## config.mk

```make
export PLATFORM = asap7
export DESIGN_NAME = ibuf_prefetch_ctrl
export DESIGN_NICKNAME = d
export VERILOG_FILES = /design/src/rtl/ibuf_prefetch_ctrl.sv
export SDC_FILE = /design/constraint.sdc
export NUM_CORES = 1
export LEC_CHECK = 0
export BUFFER_PORTS_ARGS = -buffer_cell BUFx2_ASAP7_75t_R
export CAP_MARGIN = 20
export CORE_MARGIN = 1
export CORE_UTILIZATION = 46
export CORNER = BC
export CTS_CLUSTER_SIZE = 28
export DETAILED_ROUTE_END_ITERATION = 10
export PLACE_DENSITY = 0.76
export RECOVER_POWER = 100
export SLEW_MARGIN = 20
export SYNTH_ARGS = -nofsm -noshare
export SYNTH_HDL_FRONTEND = slang
export SYNTH_SLANG_ARGS = --single-unit
```

## constraint.sdc

```tcl
# times in ps, capacitances in fF
create_clock -name clk -period 960 [get_ports clk]
set_input_delay 240 -clock clk [delete_from_list [all_inputs] [get_ports clk]]
set_output_delay 240 -clock clk [all_outputs]
set_load 0.5 [all_outputs]
```

## src/rtl/ibuf_prefetch_ctrl.sv

```systemverilog
// ibuf_prefetch_ctrl
//   Prefetch queue controller for the 16x16-bit instruction buffer RAM. It fetches
//   16-bit code words from the memory bus into a 16-word ring, and tracks a
//   byte-granular read pointer for the decoder. It also drives the buffer's
//   pair-select read address. A flush discards the queue and restarts fetching at
//   a new, possibly byte-odd, physical address.
//
// Ports
//   clk          in   system clock, rising edge
//   reset        in   synchronous active-high reset
//   flush        in   discard queue, restart fetch at flush_addr
//   flush_addr   in   new physical fetch address (may be odd)
//   mem_req      out  fetch request, held until mem_ack
//   mem_addr     out  word-aligned fetch address
//   mem_ack      in   one-cycle acknowledge, mem_data valid
//   mem_data     in   fetched code word (little-endian)
//   ibuf_data    out  buffer write data
//   ibuf_waddr   out  buffer write word index
//   ibuf_we      out  buffer write enable
//   ibuf_raddr   out  buffer read pair index (4-byte window)
//   byte_offset  out  first valid byte of the current buffer q window
//   avail_bytes  out  bytes readable by the decoder, 0..32
//   consume      in   bytes retired this cycle, 0..4
module ibuf_prefetch_ctrl #(
  parameter int unsigned ADDR_W      = 20,
  parameter int unsigned QWORDS_LOG2 = 4
) (
  input  logic                   clk,
  input  logic                   reset,
  input  logic                   flush,
  input  logic [ADDR_W-1:0]      flush_addr,
  output logic                   mem_req,
  output logic [ADDR_W-1:0]      mem_addr,
  input  logic                   mem_ack,
  input  logic [15:0]            mem_data,
  output logic [15:0]            ibuf_data,
  output logic [QWORDS_LOG2-1:0] ibuf_waddr,
  output logic                   ibuf_we,
  output logic [QWORDS_LOG2-2:0] ibuf_raddr,
  output logic [1:0]             byte_offset,
  output logic [QWORDS_LOG2+1:0] avail_bytes,
  input  logic [2:0]             consume
);

  // Word pointer and byte pointer, each carrying one extra wrap bit.
  localparam int unsigned WpW = QWORDS_LOG2 + 1;
  localparam int unsigned RpW = QWORDS_LOG2 + 2;

  typedef enum logic [1:0] {StIdle, StFetch, StDiscard} state_e;

  state_e r_state, w_state_next;

  logic [WpW-1:0]    r_wr_ptr, w_wr_ptr_next;
  logic [WpW-1:0]    r_wr_ptr_d, w_wr_ptr_d_next;
  logic [RpW-1:0]    r_rd_ptr, w_rd_ptr_next;
  logic [RpW-1:0]    r_avail, w_avail_next, w_avail_diff;
  logic [ADDR_W-1:0] r_fetch_addr, w_fetch_addr_next;
  logic [ADDR_W-1:0] r_req_addr, w_req_addr_next;

  logic [WpW-1:0] w_used_words;
  logic           w_full;
  logic           w_ack_write;
  logic [RpW-1:0] w_consume_ext;
  logic [RpW-1:0] w_take;

  assign w_used_words  = r_wr_ptr - r_rd_ptr[RpW-1:1];
  assign w_full        = (w_used_words == {1'b1, {QWORDS_LOG2{1'b0}}});
  // A flush or reset in the ack cycle drops the returned word.
  assign w_ack_write   = (r_state == StFetch) && mem_ack && !flush && !reset;
  assign w_consume_ext = {{(RpW-3){1'b0}}, consume};
  assign w_take        = (w_consume_ext > r_avail) ? r_avail : w_consume_ext;

  // ---------------------------------------------------------------------------
  // FSM: state register
  // ---------------------------------------------------------------------------
  always_ff @(posedge clk) begin
    if (reset) begin
      r_state <= StIdle;
    end else begin
      r_state <= w_state_next;
    end
  end

  // ---------------------------------------------------------------------------
  // FSM: next state
  // ---------------------------------------------------------------------------
  always_comb begin
    w_state_next = r_state;
    case (r_state)
      StIdle: begin
        if (!flush && !w_full) w_state_next = StFetch;
      end
      StFetch: begin
        // The bus transaction cannot be aborted; a flush without ack waits it out.
        if (mem_ack)    w_state_next = StIdle;
        else if (flush) w_state_next = StDiscard;
      end
      StDiscard: begin
        if (mem_ack) w_state_next = StIdle;
      end
      default: w_state_next = StIdle;
    endcase
  end

  // ---------------------------------------------------------------------------
  // FSM: outputs
  // ---------------------------------------------------------------------------
  always_comb begin
    mem_req     = (r_state != StIdle);
    mem_addr    = r_req_addr;
    ibuf_we     = w_ack_write;
    ibuf_waddr  = r_wr_ptr[QWORDS_LOG2-1:0];
    ibuf_data   = mem_data;
    // The buffer samples the pointer it will hold after this edge, so q and
    // byte_offset describe the same pointer in the following cycle.
    ibuf_raddr  = w_rd_ptr_next[RpW-2:2];
    byte_offset = r_rd_ptr[1:0];
    avail_bytes = r_avail;
  end

  // ---------------------------------------------------------------------------
  // Pointer / address datapath
  // ---------------------------------------------------------------------------
  always_comb begin
    w_wr_ptr_next     = r_wr_ptr;
    w_rd_ptr_next     = r_rd_ptr + w_take;
    w_fetch_addr_next = r_fetch_addr;
    w_req_addr_next   = r_req_addr;
    w_wr_ptr_d_next   = r_wr_ptr;

    if (r_state == StIdle && w_state_next == StFetch) begin
      w_req_addr_next = r_fetch_addr;
    end

    if (w_ack_write) begin
      w_wr_ptr_next     = r_wr_ptr + {{(WpW-1){1'b0}}, 1'b1};
      w_fetch_addr_next = r_fetch_addr + {{(ADDR_W-2){1'b0}}, 2'd2};
    end

    if (flush) begin
      w_wr_ptr_next     = '0;
      w_wr_ptr_d_next   = '0;
      w_rd_ptr_next     = {{(RpW-1){1'b0}}, flush_addr[0]};
      w_fetch_addr_next = {flush_addr[ADDR_W-1:1], 1'b0};
    end

    if (reset) begin
      w_wr_ptr_next     = '0;
      w_wr_ptr_d_next   = '0;
      w_rd_ptr_next     = '0;
      w_fetch_addr_next = '0;
      w_req_addr_next   = '0;
    end

    // Counting only words the buffer can already return. After an odd flush the
    // read pointer sits one byte ahead of the empty queue; that transient
    // "negative" difference reads as zero.
    w_avail_diff = {w_wr_ptr_d_next, 1'b0} - w_rd_ptr_next;
    if (flush || reset || (w_avail_diff > {1'b1, {(RpW-1){1'b0}}})) begin
      w_avail_next = '0;
    end else begin
      w_avail_next = w_avail_diff;
    end
  end

  always_ff @(posedge clk) begin
    if (reset) begin
      r_wr_ptr     <= '0;
      r_wr_ptr_d   <= '0;
      r_rd_ptr     <= '0;
      r_avail      <= '0;
      r_fetch_addr <= '0;
      r_req_addr   <= '0;
    end else begin
      r_wr_ptr     <= w_wr_ptr_next;
      r_wr_ptr_d   <= w_wr_ptr_d_next;
      r_rd_ptr     <= w_rd_ptr_next;
      r_avail      <= w_avail_next;
      r_fetch_addr <= w_fetch_addr_next;
      r_req_addr   <= w_req_addr_next;
    end
  end

endmodule

```

* Yosys cells after proc, flatten, opt, wreduce, memory -nomap -nowiden
Cells that the tools add are included.
** Storage, ports and cells
- Register bits :: 59
- Logic and storage cells :: 45
- Input bits :: 43
- Output and inout bits :: 53
** Cells by class
- Mux-type cells :: 12
- Equal/unequal tests :: 4
- $lt $le $gt $ge :: 2
- Reductions and logical operators :: 15
- $add $sub $neg :: 5
** Operator list (number)
- $mux W20 :: 2
- $add A20 B2 Y20 const B :: 1
- $mux W6 :: 3
- $mux W5 :: 2
- $mux W2 :: 4
- $add A6 B6 Y6 :: 1
- $gt A3 B6 Y1 :: 1
- $gt A6 B6 Y1 const B :: 1
- $pmux W2 S3 :: 1
- $sub A6 B6 Y6 :: 1
- $add A5 B1 Y5 const B :: 1
- $eq A5 B5 Y1 const B :: 1
- $logic_and A1 B1 Y1 :: 5
- $sub A5 B5 Y5 :: 1
- $eq A2 B1 Y1 const B :: 2
- $reduce_bool A2 Y1 :: 2
- $reduce_or A2 Y1 :: 2
- $logic_not A1 Y1 :: 3
- $eq A2 B2 Y1 const B :: 1
- $logic_not A2 Y1 :: 1
- $logic_or A1 B1 Y1 :: 2

* Logic depth before layout (Yosys ltp)
Gate-level depths: netlist of the first run.
- Depth after elaboration :: 9
- Gate-level depth with buffers :: 16
- Gate-level depth less buffers :: 16

* Worst setup path before layout of the first run
OpenSTA, ideal clock, no wires.
- Kind :: input -> output
- From :: input port consume[1]
- To :: output port ibuf_raddr[2]
- Required time :: 720.0 ps
- Cell stages on the path :: 11
- Arrival time :: 483.0 ps
- Path slack :: 237.0 ps
- Path buffers :: 1
- Path through :: AO222x2 OA211x2 AND2x2 AO21x1 AND2x2 FAx1 OA21x2 AND3x1 OR4x1 AND3x1 BUFx2
** On the way
- Word-level cells in the longest chain between the ends :: 5
** Ends and longest elaborated chain
- start, declared :: RTL line 42 : input logic [2:0] consume
- $gt A3 B6 Y1 :: RTL line 71 : assign w_take = (w_consume_ext > r_avail) ? r_avail : w_consume_ext;
- $mux W6 (*) :: RTL line 71
- $add A6 B6 Y6 (*) :: RTL line 126 : w_rd_ptr_next = r_rd_ptr + w_take;
- $mux W6 (*) :: RTL line 140 : if (flush) begin
- $mux W6 (*) :: RTL line 147 : if (reset) begin
- end, declared :: RTL line 39 : output logic [QWORDS_LOG2-2:0] ibuf_raddr,
Mark *: on every way between the ends. The rest lies on a longest branch, timed or not.

* Final worst setup path of the first run
Same ends and word-level chain as after synthesis.

==> summary.md, run 1 <==
| Metric | Value |
|---|---|
| Status | completed |
| Synth warnings | 1 |
| Total grt overflow | 0 |
| Most numerous cell in the Yosys netlist | DFFHQNx1 |
| I/O Buffers | 62 |
| Starting Density | 0.476 |
| Clk sinks | 57 |
| Ant diodes | 0 |
| Synthesized Nets | 422 |
| Vias per cell | 6.35 |
| CTS tree | built |
| Top_reg_cell synth | DFFHQNx1 |
| Synth Instances | 375 |
| Post-synth top area share | 0.360 |
| Global-route wire length before repair | between 1000 and 1500 um |
| Setup ws final | 207 ps |
| Synth-to-layout area growth | 12.5% |
| Resize count post-CTS | 0 |
| Tot Pwr | ~0.00035 W |
| Avg WL per Cell | around 1.7 um |
| Worst min path class | flip-flop to flip-flop |
| GP Congestion | around 0.53 |
| Die area | between 100 and 150 um^2 |
| Reg2reg setup slack | roughly 490 ps |
| TritonCTS buffer count | 9 |
| Routed vias | slightly above 3k |
| Slew HR | 0.340 |
| Layout cell share with drive strength beyond 1 | 0.436 |
| Fmax achieved | 1330 MHz |
| Initial DRC Count | 61 |
| Pwr/cell area | 6830 nW/um^2 |
| Mapped Avg Cell Area | 0.123 um^2 |
| # fillers | 518 |
| Post-CTS Setup Inserts | 0 |
| Net count, final | 450 |
| R2R Path Start | avail_bytes[2] |
| Top post-synthesis cells by count | 57 x DFFHQNx1, 49 x INVx1, 42 x BUFx2 |
| Setup violators final | 0 |
| Htree depth | 3 |
| Fraction of registers with async set/reset | 0 |
| Remaining DRCs | 0 |
| Critical path arrival | 513 ps |
| Largest net degree at the start of global routing | 36 |
| Largest cells by area after synthesis | DFFHQNx1 36%, NAND2x1 6.8%, BUFx2 6.6% |
| Max-slew violations | 0 |
| Hold_sp | mem_addr[9] |
| Crit Path Category | input port to output pin |
| Post-DP HPWL | 613 um |
| Hold Path Cell Cnt | 2 |
| Hold Vio Cnt, Final | 0 |
| Register-to-Register Path Depth | 15 |
| Sequential share of the synthesized area | 0.360 |
| Number of max-cap violations | 0 |
| Die Span X | approximately 12 um |
| Max rail drop VDD | 2.01 mV |
| Worst-margin pin slew | ~210 ps |
| Layout Skew | 4.71 ps |
| RSZ-0062 raised after global routing | no |
| Critical Path Start | consume[1] |
| Cts hold-fix bufs | 0 |
| Die height | 12.0 um |
| Clock latency on the worst-skew pair | 45 ps |
| Antenna-violating nets left | 0 |
| Tcrit/Tclk final | 0.784 |
| RR Endpoint | avail_bytes[5] |
| Post-Syn Area | 46.2 um^2 |
| Endpoint, Worst Hold | mem_addr[9] |
| Total wire length | 811 um |
| Number of global-route vias before repair | approximately 3.0k |
| Drt first pass iters | 4 |
| Core area | 97.1 um^2 |
| Pleak | ~33 nW |
| Post-synth top area cell | DFFHQNx1 |
| Setup TNS | 0 ps |
| Crit path launch type | input port |
| Clock transition at path regs | 21 ps |
| Clock Path Buffers | 2 |
| Post-layout min period | between 700 and 800 ps |
| Critical Path RT | 720 ps |
| Gr usage total | 0.0698 |
| Rows | 36 |
| Unique masters post-synth | 31 |
| Critical Path Sink Type | output pin |
| CTS Root Cell | BUFx2 |
| Ports | 96 |
| Post-synthesis sequential element count | between 50 and 60 |
| Place WS | 209 ps |
| WHS | 51.3 ps |
| Crit-path max FO | 4 |
==> worst max-delay path: stages <==
cell and delay, ps:
BUFx2 13, AO222x2 33, OA211x2 34, AND2x2 17
AO21x1 15, AND2x2 15, FAx1 28, OA21x2 23
AND3x1 25, OR4x1 24, AND3x1 27, BUFx2 17
==> worst max-delay path by stage <==
stage | to | depth (start not counted)
after floorplan | ibuf_raddr[2] | 11
after detailed placement | ibuf_raddr[2] | 12
after global placement | ibuf_raddr[2] | 12
after CTS | ibuf_raddr[2] | 12
final | ibuf_raddr[2] | 12
after global routing | ibuf_raddr[2] | 12
==> per-layer routing <==
metal  vias to the layer above  routed length, um  track usage
M7                           -                  0            0
M6                           0                  0     0.000861
M5                           4                 41       0.0295
M4                          71                 62       0.0239
M3                         139                389        0.136
M2                        1590                317        0.152
M1                        1242                  -            -
==> cells by family after synthesis <==
family | Yosys count | share of synthesized area
and+or+nand+nor | 122 | 0.240
buffers and inverters | 94 | 0.120
AOI/OAI and AO/OA | 67 | 0.158
DFF | 57 | 0.360
xor gates and xnor gates | 29 | 0.101
adders and majority gates | 5 | 0.0205
other | 1 | 0.000947
==> report_power, final <==
| group | switching, W | total, W | internal [W] |
|---|---|---|---|
| clock | 0.0000351 | 0.000104 | 0.0000692 |
| sequential | 0.00000961 | 0.000117 | 0.000107 |
| combinational | 0.0000602 | 0.000134 | 0.0000734 |
==> placed cells by master (no fill, tap or decap), drive strengths merged, types with 3 or more instances in the layout <==
cell / Yosys / final
BUF: 45 / 78
DFFHQN: 57 / 57
INV: 49 / 49
NAND2: 36 / 36
AND2: 24 / 24
OA211: 24 / 24
OR3: 23 / 23
XNOR2: 19 / 19
OA21: 18 / 18
AND3: 14 / 14
AO21: 13 / 13
XOR2: 10 / 10
NOR2: 9 / 9
OAI21: 7 / 7
OR4: 5 / 5
OR5: 5 / 5
FA: 4 / 4
OR2: 3 / 3
==> state kept, by name, indices dropped and copies added (netlist names) <==
signal,flops
r_state,2
r_wr_ptr,5
avail_bytes,6
r_rd_ptr,6
r_fetch_addr,19
mem_addr,19
==> cell type report <==
type                    count  area, um^2  share of cell area
multi-input cells         223        24.0               0.462
flip-flops and latches     57        16.6               0.320
inverters                  49        2.14              0.0413
clock buffers              16        2.54              0.0488
tie cells                   1      0.0437            0.000842
repair buffers             62        4.52              0.0870
well taps                  72        2.10              0.0404
==> through the flow <==
stage                util  instance area [um^2]  instances
floorplan               -                  46.2        375
CTS                 0.535                  51.9        480
finish              0.535                  51.9        480
global placement    0.509                  49.4        464
global route        0.535                  51.9        480
detailed placement  0.509                  49.4        464
No activity file was read; power rests on OpenSTA's default activity.
==> run 2, diff against run 1 <==
- ABC_AREA: default -> 1
- PLACE_DENSITY: 0.76 -> 0.75
- clock period: 960 -> 769 ps (I/O delays scaled with it)
==> run 2 against run 1 <==
Compared with the run above:
- worst setup slack worse by 85 ps
- synthesized cell count grew 14%
- hold slack got worse by 15 ps
- clock skew fell by 1.0 ps
- sequential power grew 11%
- total power fell by 17%
- final area is 6.5% higher
- via count rose by 12%
- area after synthesis increased by 9.1%
- cell count is 12% higher
- die area is 7.6% higher
==> summary.md, run 2 <==
| Metric | Value |
|---|---|
| Die Span X | 12.5 um (+3.7%) |
| Max-slew violations | 0 (unchanged) |
| CTS tree | built |
| Post-synth top area cell | DFFHQNx1 |
| Tcrit/Tclk final | 0.841 |
| Starting Density | 0.471 (-0.00430) |
| Htree depth | 3 (unchanged) |
| Clock transition at path regs | 22 ps (about the same) |
| Net count, final | 506 (+12%) |
| Total wire length | 934 um (+15%) |
| Unique masters post-synth | 36 (+16%) |
| Reg power frac | 0.440 (+0.111) |
| Layout cell share with drive strength beyond 1 | 0.337 (-0.0993) |
| Worst-margin pin slew | 144 ps (-67.5 ps) |
| Slew HR | 0.551 (+0.211) |
| Pleak | 31.6 nW (-5.2%) |
| Fmax achieved | 1550 MHz |
| Avg WL per Cell | 1.73 um (+2.6%) |
| Clock Path Buffers | 2 (unchanged) |
| Post-CTS Setup Inserts | 0 (unchanged) |
| Largest net degree at the start of global routing | 27 (-25%) |
| Clk sinks | 57 (unchanged) |
| Post-route cell area | 55.3 um^2 (+6.5%) |
| Vias per cell | 6.36 (+0.16%) |
| Pint | 0.000202 W (-19%) |
| Critical path arrival | 455 ps (-58 ps) |
| Top post-synthesis cells by count | 70 x INVx1, 57 x DFFHQNx1, 47 x OA21x2 |
| Setup TNS | 0 ps (unchanged) |
| Die height | 12.5 um (+3.7%) |
| Global-route wire length before repair | 1540 um (+14%) |
| Resize count post-CTS | 0 (unchanged) |
| Mapped Avg Cell Area | 0.118 um^2 (-4.4%) |
| Post-layout min period | 647 ps |
| Crit path launch type | input port |
| Status | completed |
| Max rail drop VDD | 1.39 mV (-31%) |
| Fraction of registers with async set/reset | 0 (unchanged) |
| Setup violators final | 0 (unchanged) |
| Most numerous cell in the Yosys netlist | INVx1 |
| Post-Syn Area | 50.4 um^2 (+9.1%) |
| RSZ-0062 raised after global routing | no |
| Commonest non-fill, non-tap cells in the layout | 74 x INVx1, 72 x BUFx2, 57 x DFFHQNx1 |
| Synth warnings | 1 (unchanged) |
| Tot Pwr | 0.000295 W (-17%) |
| Switch Pwr | 0.0000929 W (-11%) |
| Core area | 107 um^2 (+10%) |
| Pwr/cell area | 5330 nW/um^2 (-22%) |
| Ports | 96 (unchanged) |
| Synth-to-layout area growth | 9.78% |
| Worst min path class | flip-flop to flip-flop |
| TritonCTS buffer count | 9 (unchanged) |
| Initial DRC Count | 41 (-33%) |
| Rows | 38 (+5.6%) |
| Most common cell after layout, fill and taps aside | INVx1 |
| I/O Buffers | 62 (unchanged) |
| Drt first pass iters | 3 (-1) |
| Area after DPL | 53.9 um^2 (+9.2%) |
| Ant diodes | 0 (unchanged) |
| GP Congestion | 0.530 (+0.99%) |
| Switching Fraction | 0.315 (+0.0197) |
| Antenna-violating nets left | 0 (unchanged) |
| Top_reg_cell synth | DFFHQNx1 |
| Layout Skew | 3.67 ps (-1.04 ps) |
| Synthesized Nets | 475 (+13%) |
| Routed vias | 3426 (+12%) |
| Crit-path max FO | 6 (+2) |
| Number of global-route vias before repair | 3319 (+9.8%) |
| Post-synthesis sequential element count | 57 (unchanged) |
| Post-synth top area share | 0.330 (-0.0301) |
| Crit Path Category | input port to output pin |
| Critical Path Sink Type | output pin |
| Hold Vio Cnt, Final | 0 (unchanged) |
| Clock power frac | 0.278 (-0.016) |
| Total grt overflow | 0 (unchanged) |
| Synth Instances | 428 (+14%) |
| Number of max-cap violations | 0 (unchanged) |
| Clock latency on the worst-skew pair | 44 ps (about the same) |
| Cts hold-fix bufs | 0 (unchanged) |
| Gr usage total | 0.0776 (+0.00787) |
| Critical Path RT | 577 ps (-143 ps) |
| Die area | 155 um^2 (+7.6%) |
| Gate power share | 0.282 (-0.095) |
| Remaining DRCs | 0 (unchanged) |
| CTS Root Cell | BUFx2 |
| Largest cells by area after synthesis | DFFHQNx1 33%, OA21x2 9.5%, OAI21x1 6.2% |
| # fillers | 600 (+16%) |
| Sequential share of the synthesized area | 0.330 (-0.0301) |
| Post-DP HPWL | 712 um (+16%) |
-- run 2: cell types whose count changed in the layout (fill, tap and decap cells not counted), sizes merged, moves of 13 or more --
cell / delta
AND2: -13
AOI21: +24
INV: +29
NOR2: +21
OA21: +29
OA211: -20
OAI21: +20
OR3: -21
XNOR2: -17
-- run 2: area by class of cell --
type	instances	area, um^2	share of cell area
tap	76	2.22	0.0401
tie	1	0.0437	0.000791
inverter	77	3.41	0.0617
clock buffer	14	1.43	0.0258
sequential	57	16.6	0.300
multi-input combinational	251	27.0	0.488
clock inverter	1	0.0729	0.00132
timing repair buffer	62	4.52	0.0817
-- run 2: critical path, stage by stage --
cell,delay [ps]
BUFx2,17
NAND2x1,11
NAND2x1,9
OAI21x1,22
NOR2x2,17
NAND2x1,12
AOI21x1,13
FAx1,32
INVx1,26
MAJx2,31
NAND3x1,25
AND3x1,28
BUFx2,16
-- run 2: per-layer routing --
| metal | global-route usage | vias to the layer above | wire length (um) |
|---|---|---|---|
| M7 | 0 | - | 0 |
| M6 | 0 | 0 | 0 |
| M5 | 0.0393 | 0 | 57 |
| M4 | 0.0319 | 72 | 97 |
| M3 | 0.141 | 178 | 410 |
| M2 | 0.173 | 1764 | 369 |
| M1 | - | 1412 | - |
-- run 2: through the flow --
step	setup slack [ps]	util	hold WS, ps	std cells
floorplan	161	-	35.1	428
global placement	131	0.505	36.1	524
detailed placement	125	0.505	36.3	524
CTS	124	0.519	36.8	539
global route	112	0.517	37.2	539
finish	122	0.517	36.3	539
-- run 2: cells by family (layout without fill, tap and decap cells) --
| family | after synthesis | after routing | share of synthesized area |
|---|---|---|---|
| adders and majority gates | 7 | 7 | 0.0240 |
| xor gates and xnor gates | 6 | 6 | 0.0191 |
| other | 1 | 1 | 0.000868 |
| DFF | 57 | 57 | 0.330 |
| and+or+nand+nor | 102 | 102 | 0.196 |
| AOI/OAI and AO/OA | 136 | 136 | 0.298 |
| buffers and inverters | 119 | 154 | 0.132 |
-- run 2: final timing paths --
kind / startpoint / end / slack [ps] / depth (start not counted)
worst max-delay path: consume[0] / ibuf_raddr[2] / 122 / 13
worst min-delay path: mem_addr[7] / mem_addr[7] / 36 / 1
worst max register to register: avail_bytes[1] / avail_bytes[5] / 311 / 19
worst min register to register: mem_addr[7] / mem_addr[7] / 36 / 1
-- run 2: power by group through the flow --
stage / clock network (W) / logic, W / registers [W]
6_report: 0.0000819 / 0.0000831 / 0.000130
5_1_grt: 0.0000873 / 0.0000876 / 0.000130
4_1_cts: 0.0000837 / 0.0000841 / 0.000130
3_5_place_dp: 0 / 0.0000837 / 0.000134
3_3_place_gp: 0 / 0.0000828 / 0.000134
2_1_floorplan: 0 / 0.0000718 / 0.000133
==> run 3, diff against run 2 <==
- PLACE_DENSITY: 0.75 -> 0.78
- clock period: 769 -> 520 ps (I/O delays scaled with it)
==> run 3 against run 2 <==
Compared with the run above:
- clock power up 95%
- cell count increased by 1.9%
- via count up 3.1%
- total power grew 63%
- non-clock buffer count grew 9
- global-route usage hardly changed
- hold slack gained 0.40 ps
- count of clock-buffer cells in the layout did not move
- routed wire length rose by 1.3%
- die area did not move
- critical path depth grew 1
- register-to-register slack worse by 230 ps
==> summary.md, run 3 (synthesis results as in run 2) <==
| Metric | Value |
|---|---|
| Status | completed |
| Fmax achieved | ~2000 MHz |
| DRT M2 WL | 362 um (-1.9%) |
| GP Congestion | 0.520 (-2.1%) |
| Most common cell after layout, fill and taps aside | BUFx2 |
| Worst min path class | flip-flop to flip-flop |
| Remaining DRCs | 0 (unchanged) |
| Avg WL per Cell | 1.72 um (-0.56%) |
| M3 routed WL | 417 um (+1.7%) |
| Area after DPL | 54.8 um^2 (+1.6%) |
| Antenna-violating nets left | 0 (unchanged) |
| Htree depth | 3 (unchanged) |
| Starting Density | 0.471 (unchanged) |
| Crit Path Category | input port to output pin |
| Die area | 155 um^2 (unchanged) |
| Routed vias | 3532 (+3.1%) |
| Rows | 38 (unchanged) |
| Post-DP HPWL | 723 um (+1.6%) |
| Total grt overflow | 0 (unchanged) |
| GRT busiest layer | M2 |
| Global-route wire length before repair | 1540 um (+0.13%) |
| Drt first pass iters | 2 (-1) |
| M3 global-route usage | 0.146 (+0.00503) |
| Die Span X | 12.5 um (unchanged) |
| Number of max-cap violations | 0 (unchanged) |
| Clock latency on the worst-skew pair | 46 ps (+2 ps) |
| Clock transition at path regs | 24 ps (+2 ps) |
| Tot Pwr | 0.000479 W (+63%) |
| Layout cell share with drive strength beyond 1 | 0.351 (+0.0140) |
| Crit-path max FO | 4 (-2) |
| Die height | 12.5 um (unchanged) |
| M4 usage | 0.0369 (+0.00497) |
| Largest net degree at the start of global routing | 26 (-3.7%) |
| Critical path arrival | 373 ps (-82 ps) |
| Number of global-route vias before repair | 3397 (+2.4%) |
| Slew HR | 0.614 (+0.0636) |
| I/O Buffers | 62 (unchanged) |
| Layout Skew | 3.75 ps (+0.0824 ps) |
| Net count, final | 515 (+1.8%) |
| Vias per cell | 6.43 (+1.2%) |
| Pwr/cell area | 8450 nW/um^2 (+59%) |
| Tcrit/Tclk final | 0.967 |
| Max-slew violations | 0 (unchanged) |
| Post-route cell area | 56.7 um^2 (+2.5%) |
| Hold Vio Cnt, Final | 0 (unchanged) |
| Initial DRC Count | 65 (+59%) |
| Detail Route M4 WL | 103 um (+6.2%) |
| Setup violators final | 0 (unchanged) |
| Setup TNS | 0 ps (unchanged) |
| WHS | 36.7 ps (+0.401 ps) |
| Commonest non-fill, non-tap cells in the layout | 76 x BUFx2, 74 x INVx1, 57 x DFFHQNx1 |
| Post-layout min period | around 500 ps |
| Post-CTS Setup Inserts | 0 (unchanged) |
| Synth-to-layout area growth | 12.5% |
| Grt M2 use | 0.162 (-0.0103) |
| Critical Path Sink Type | output pin |
| RSZ-0062 raised after global routing | no |
| Max rail drop VDD | 2.52 mV (+82%) |
| Resize count post-CTS | 0 (unchanged) |
| Pleak | 32.9 nW (+4.2%) |
| TritonCTS buffer count | 9 (unchanged) |
| CTS tree | built |
| CTS Root Cell | BUFx2 |
| Ant diodes | 0 (unchanged) |
| Worst-margin pin slew | 123 ps (-20.4 ps) |
| Core area | 107 um^2 (unchanged) |
| Critical Path RT | 390 ps (-187 ps) |
| Crit path launch type | input port |
| Ports | 96 (unchanged) |
| Cts hold-fix bufs | 0 (unchanged) |
| Total wire length | 946 um (+1.3%) |
| # fillers | 554 (-7.7%) |
| Clk sinks | 57 (unchanged) |
| Final Util | 0.530 (+0.0127) |
| Gr usage total | 0.0778 (+0.000160) |
| Clock Path Buffers | 2 (unchanged) |
run 3: area by class of cell:
class / instances / area (um^2) / area share
multi-input combinational: 251 / 27.0 / 0.476
sequential: 57 / 16.6 / 0.293
timing repair buffer: 71 / 5.32 / 0.0939
inverter: 77 / 3.41 / 0.0602
tap: 76 / 2.22 / 0.0391
clock buffer: 14 / 1.91 / 0.0337
clock inverter: 2 / 0.146 / 0.00257
tie: 1 / 0.0437 / 0.000772
run 3: report_power, final:
part           switching [W]  total, W  internal, W
logic              0.0000685  0.000128    0.0000590
clock network      0.0000664  0.000160    0.0000935
registers         0.00000993  0.000192     0.000182
run 3: worst max-delay path, cell delays in order:
cell and delay (ps):
BUFx2 14, NAND2x1 14, NAND2x1 10, OAI21x1 20
NOR2x2 16, NAND2x1 10, OA21x2 20, FAx1 17
INVx1 24, MAJx2 27, NAND2x1 12, NAND2x1 12
AND3x1 27, BUFx2 16
run 3: metal layers:
layer	share of wire	up-vias
M5	0.067	2
M7	0	-
M4	0.11	83
M3	0.44	193
M6	0	0
M2	0.38	1823
M1	-	1431
run 3: final timing paths:
check             depth (start not counted)  slack (ps)      startpoint              to
hold / removal                            1          37    mem_addr[16]    mem_addr[16]
setup / recovery                         14          17      consume[1]   ibuf_raddr[2]
setup reg to reg                         19          78  avail_bytes[1]  avail_bytes[4]
hold reg to reg                           1          37    mem_addr[16]    mem_addr[16]
run 3: stage by stage:
| stage | instances | worst slack [ps] |
|---|---|---|
| after detailed placement | 533 | -6.88 |
| final | 549 | 17.1 |
| after CTS | 549 | 18.6 |
| after global routing | 549 | 7.14 |
| after floorplan | 428 | 30.3 |
| after global placement | 533 | 4.98 |
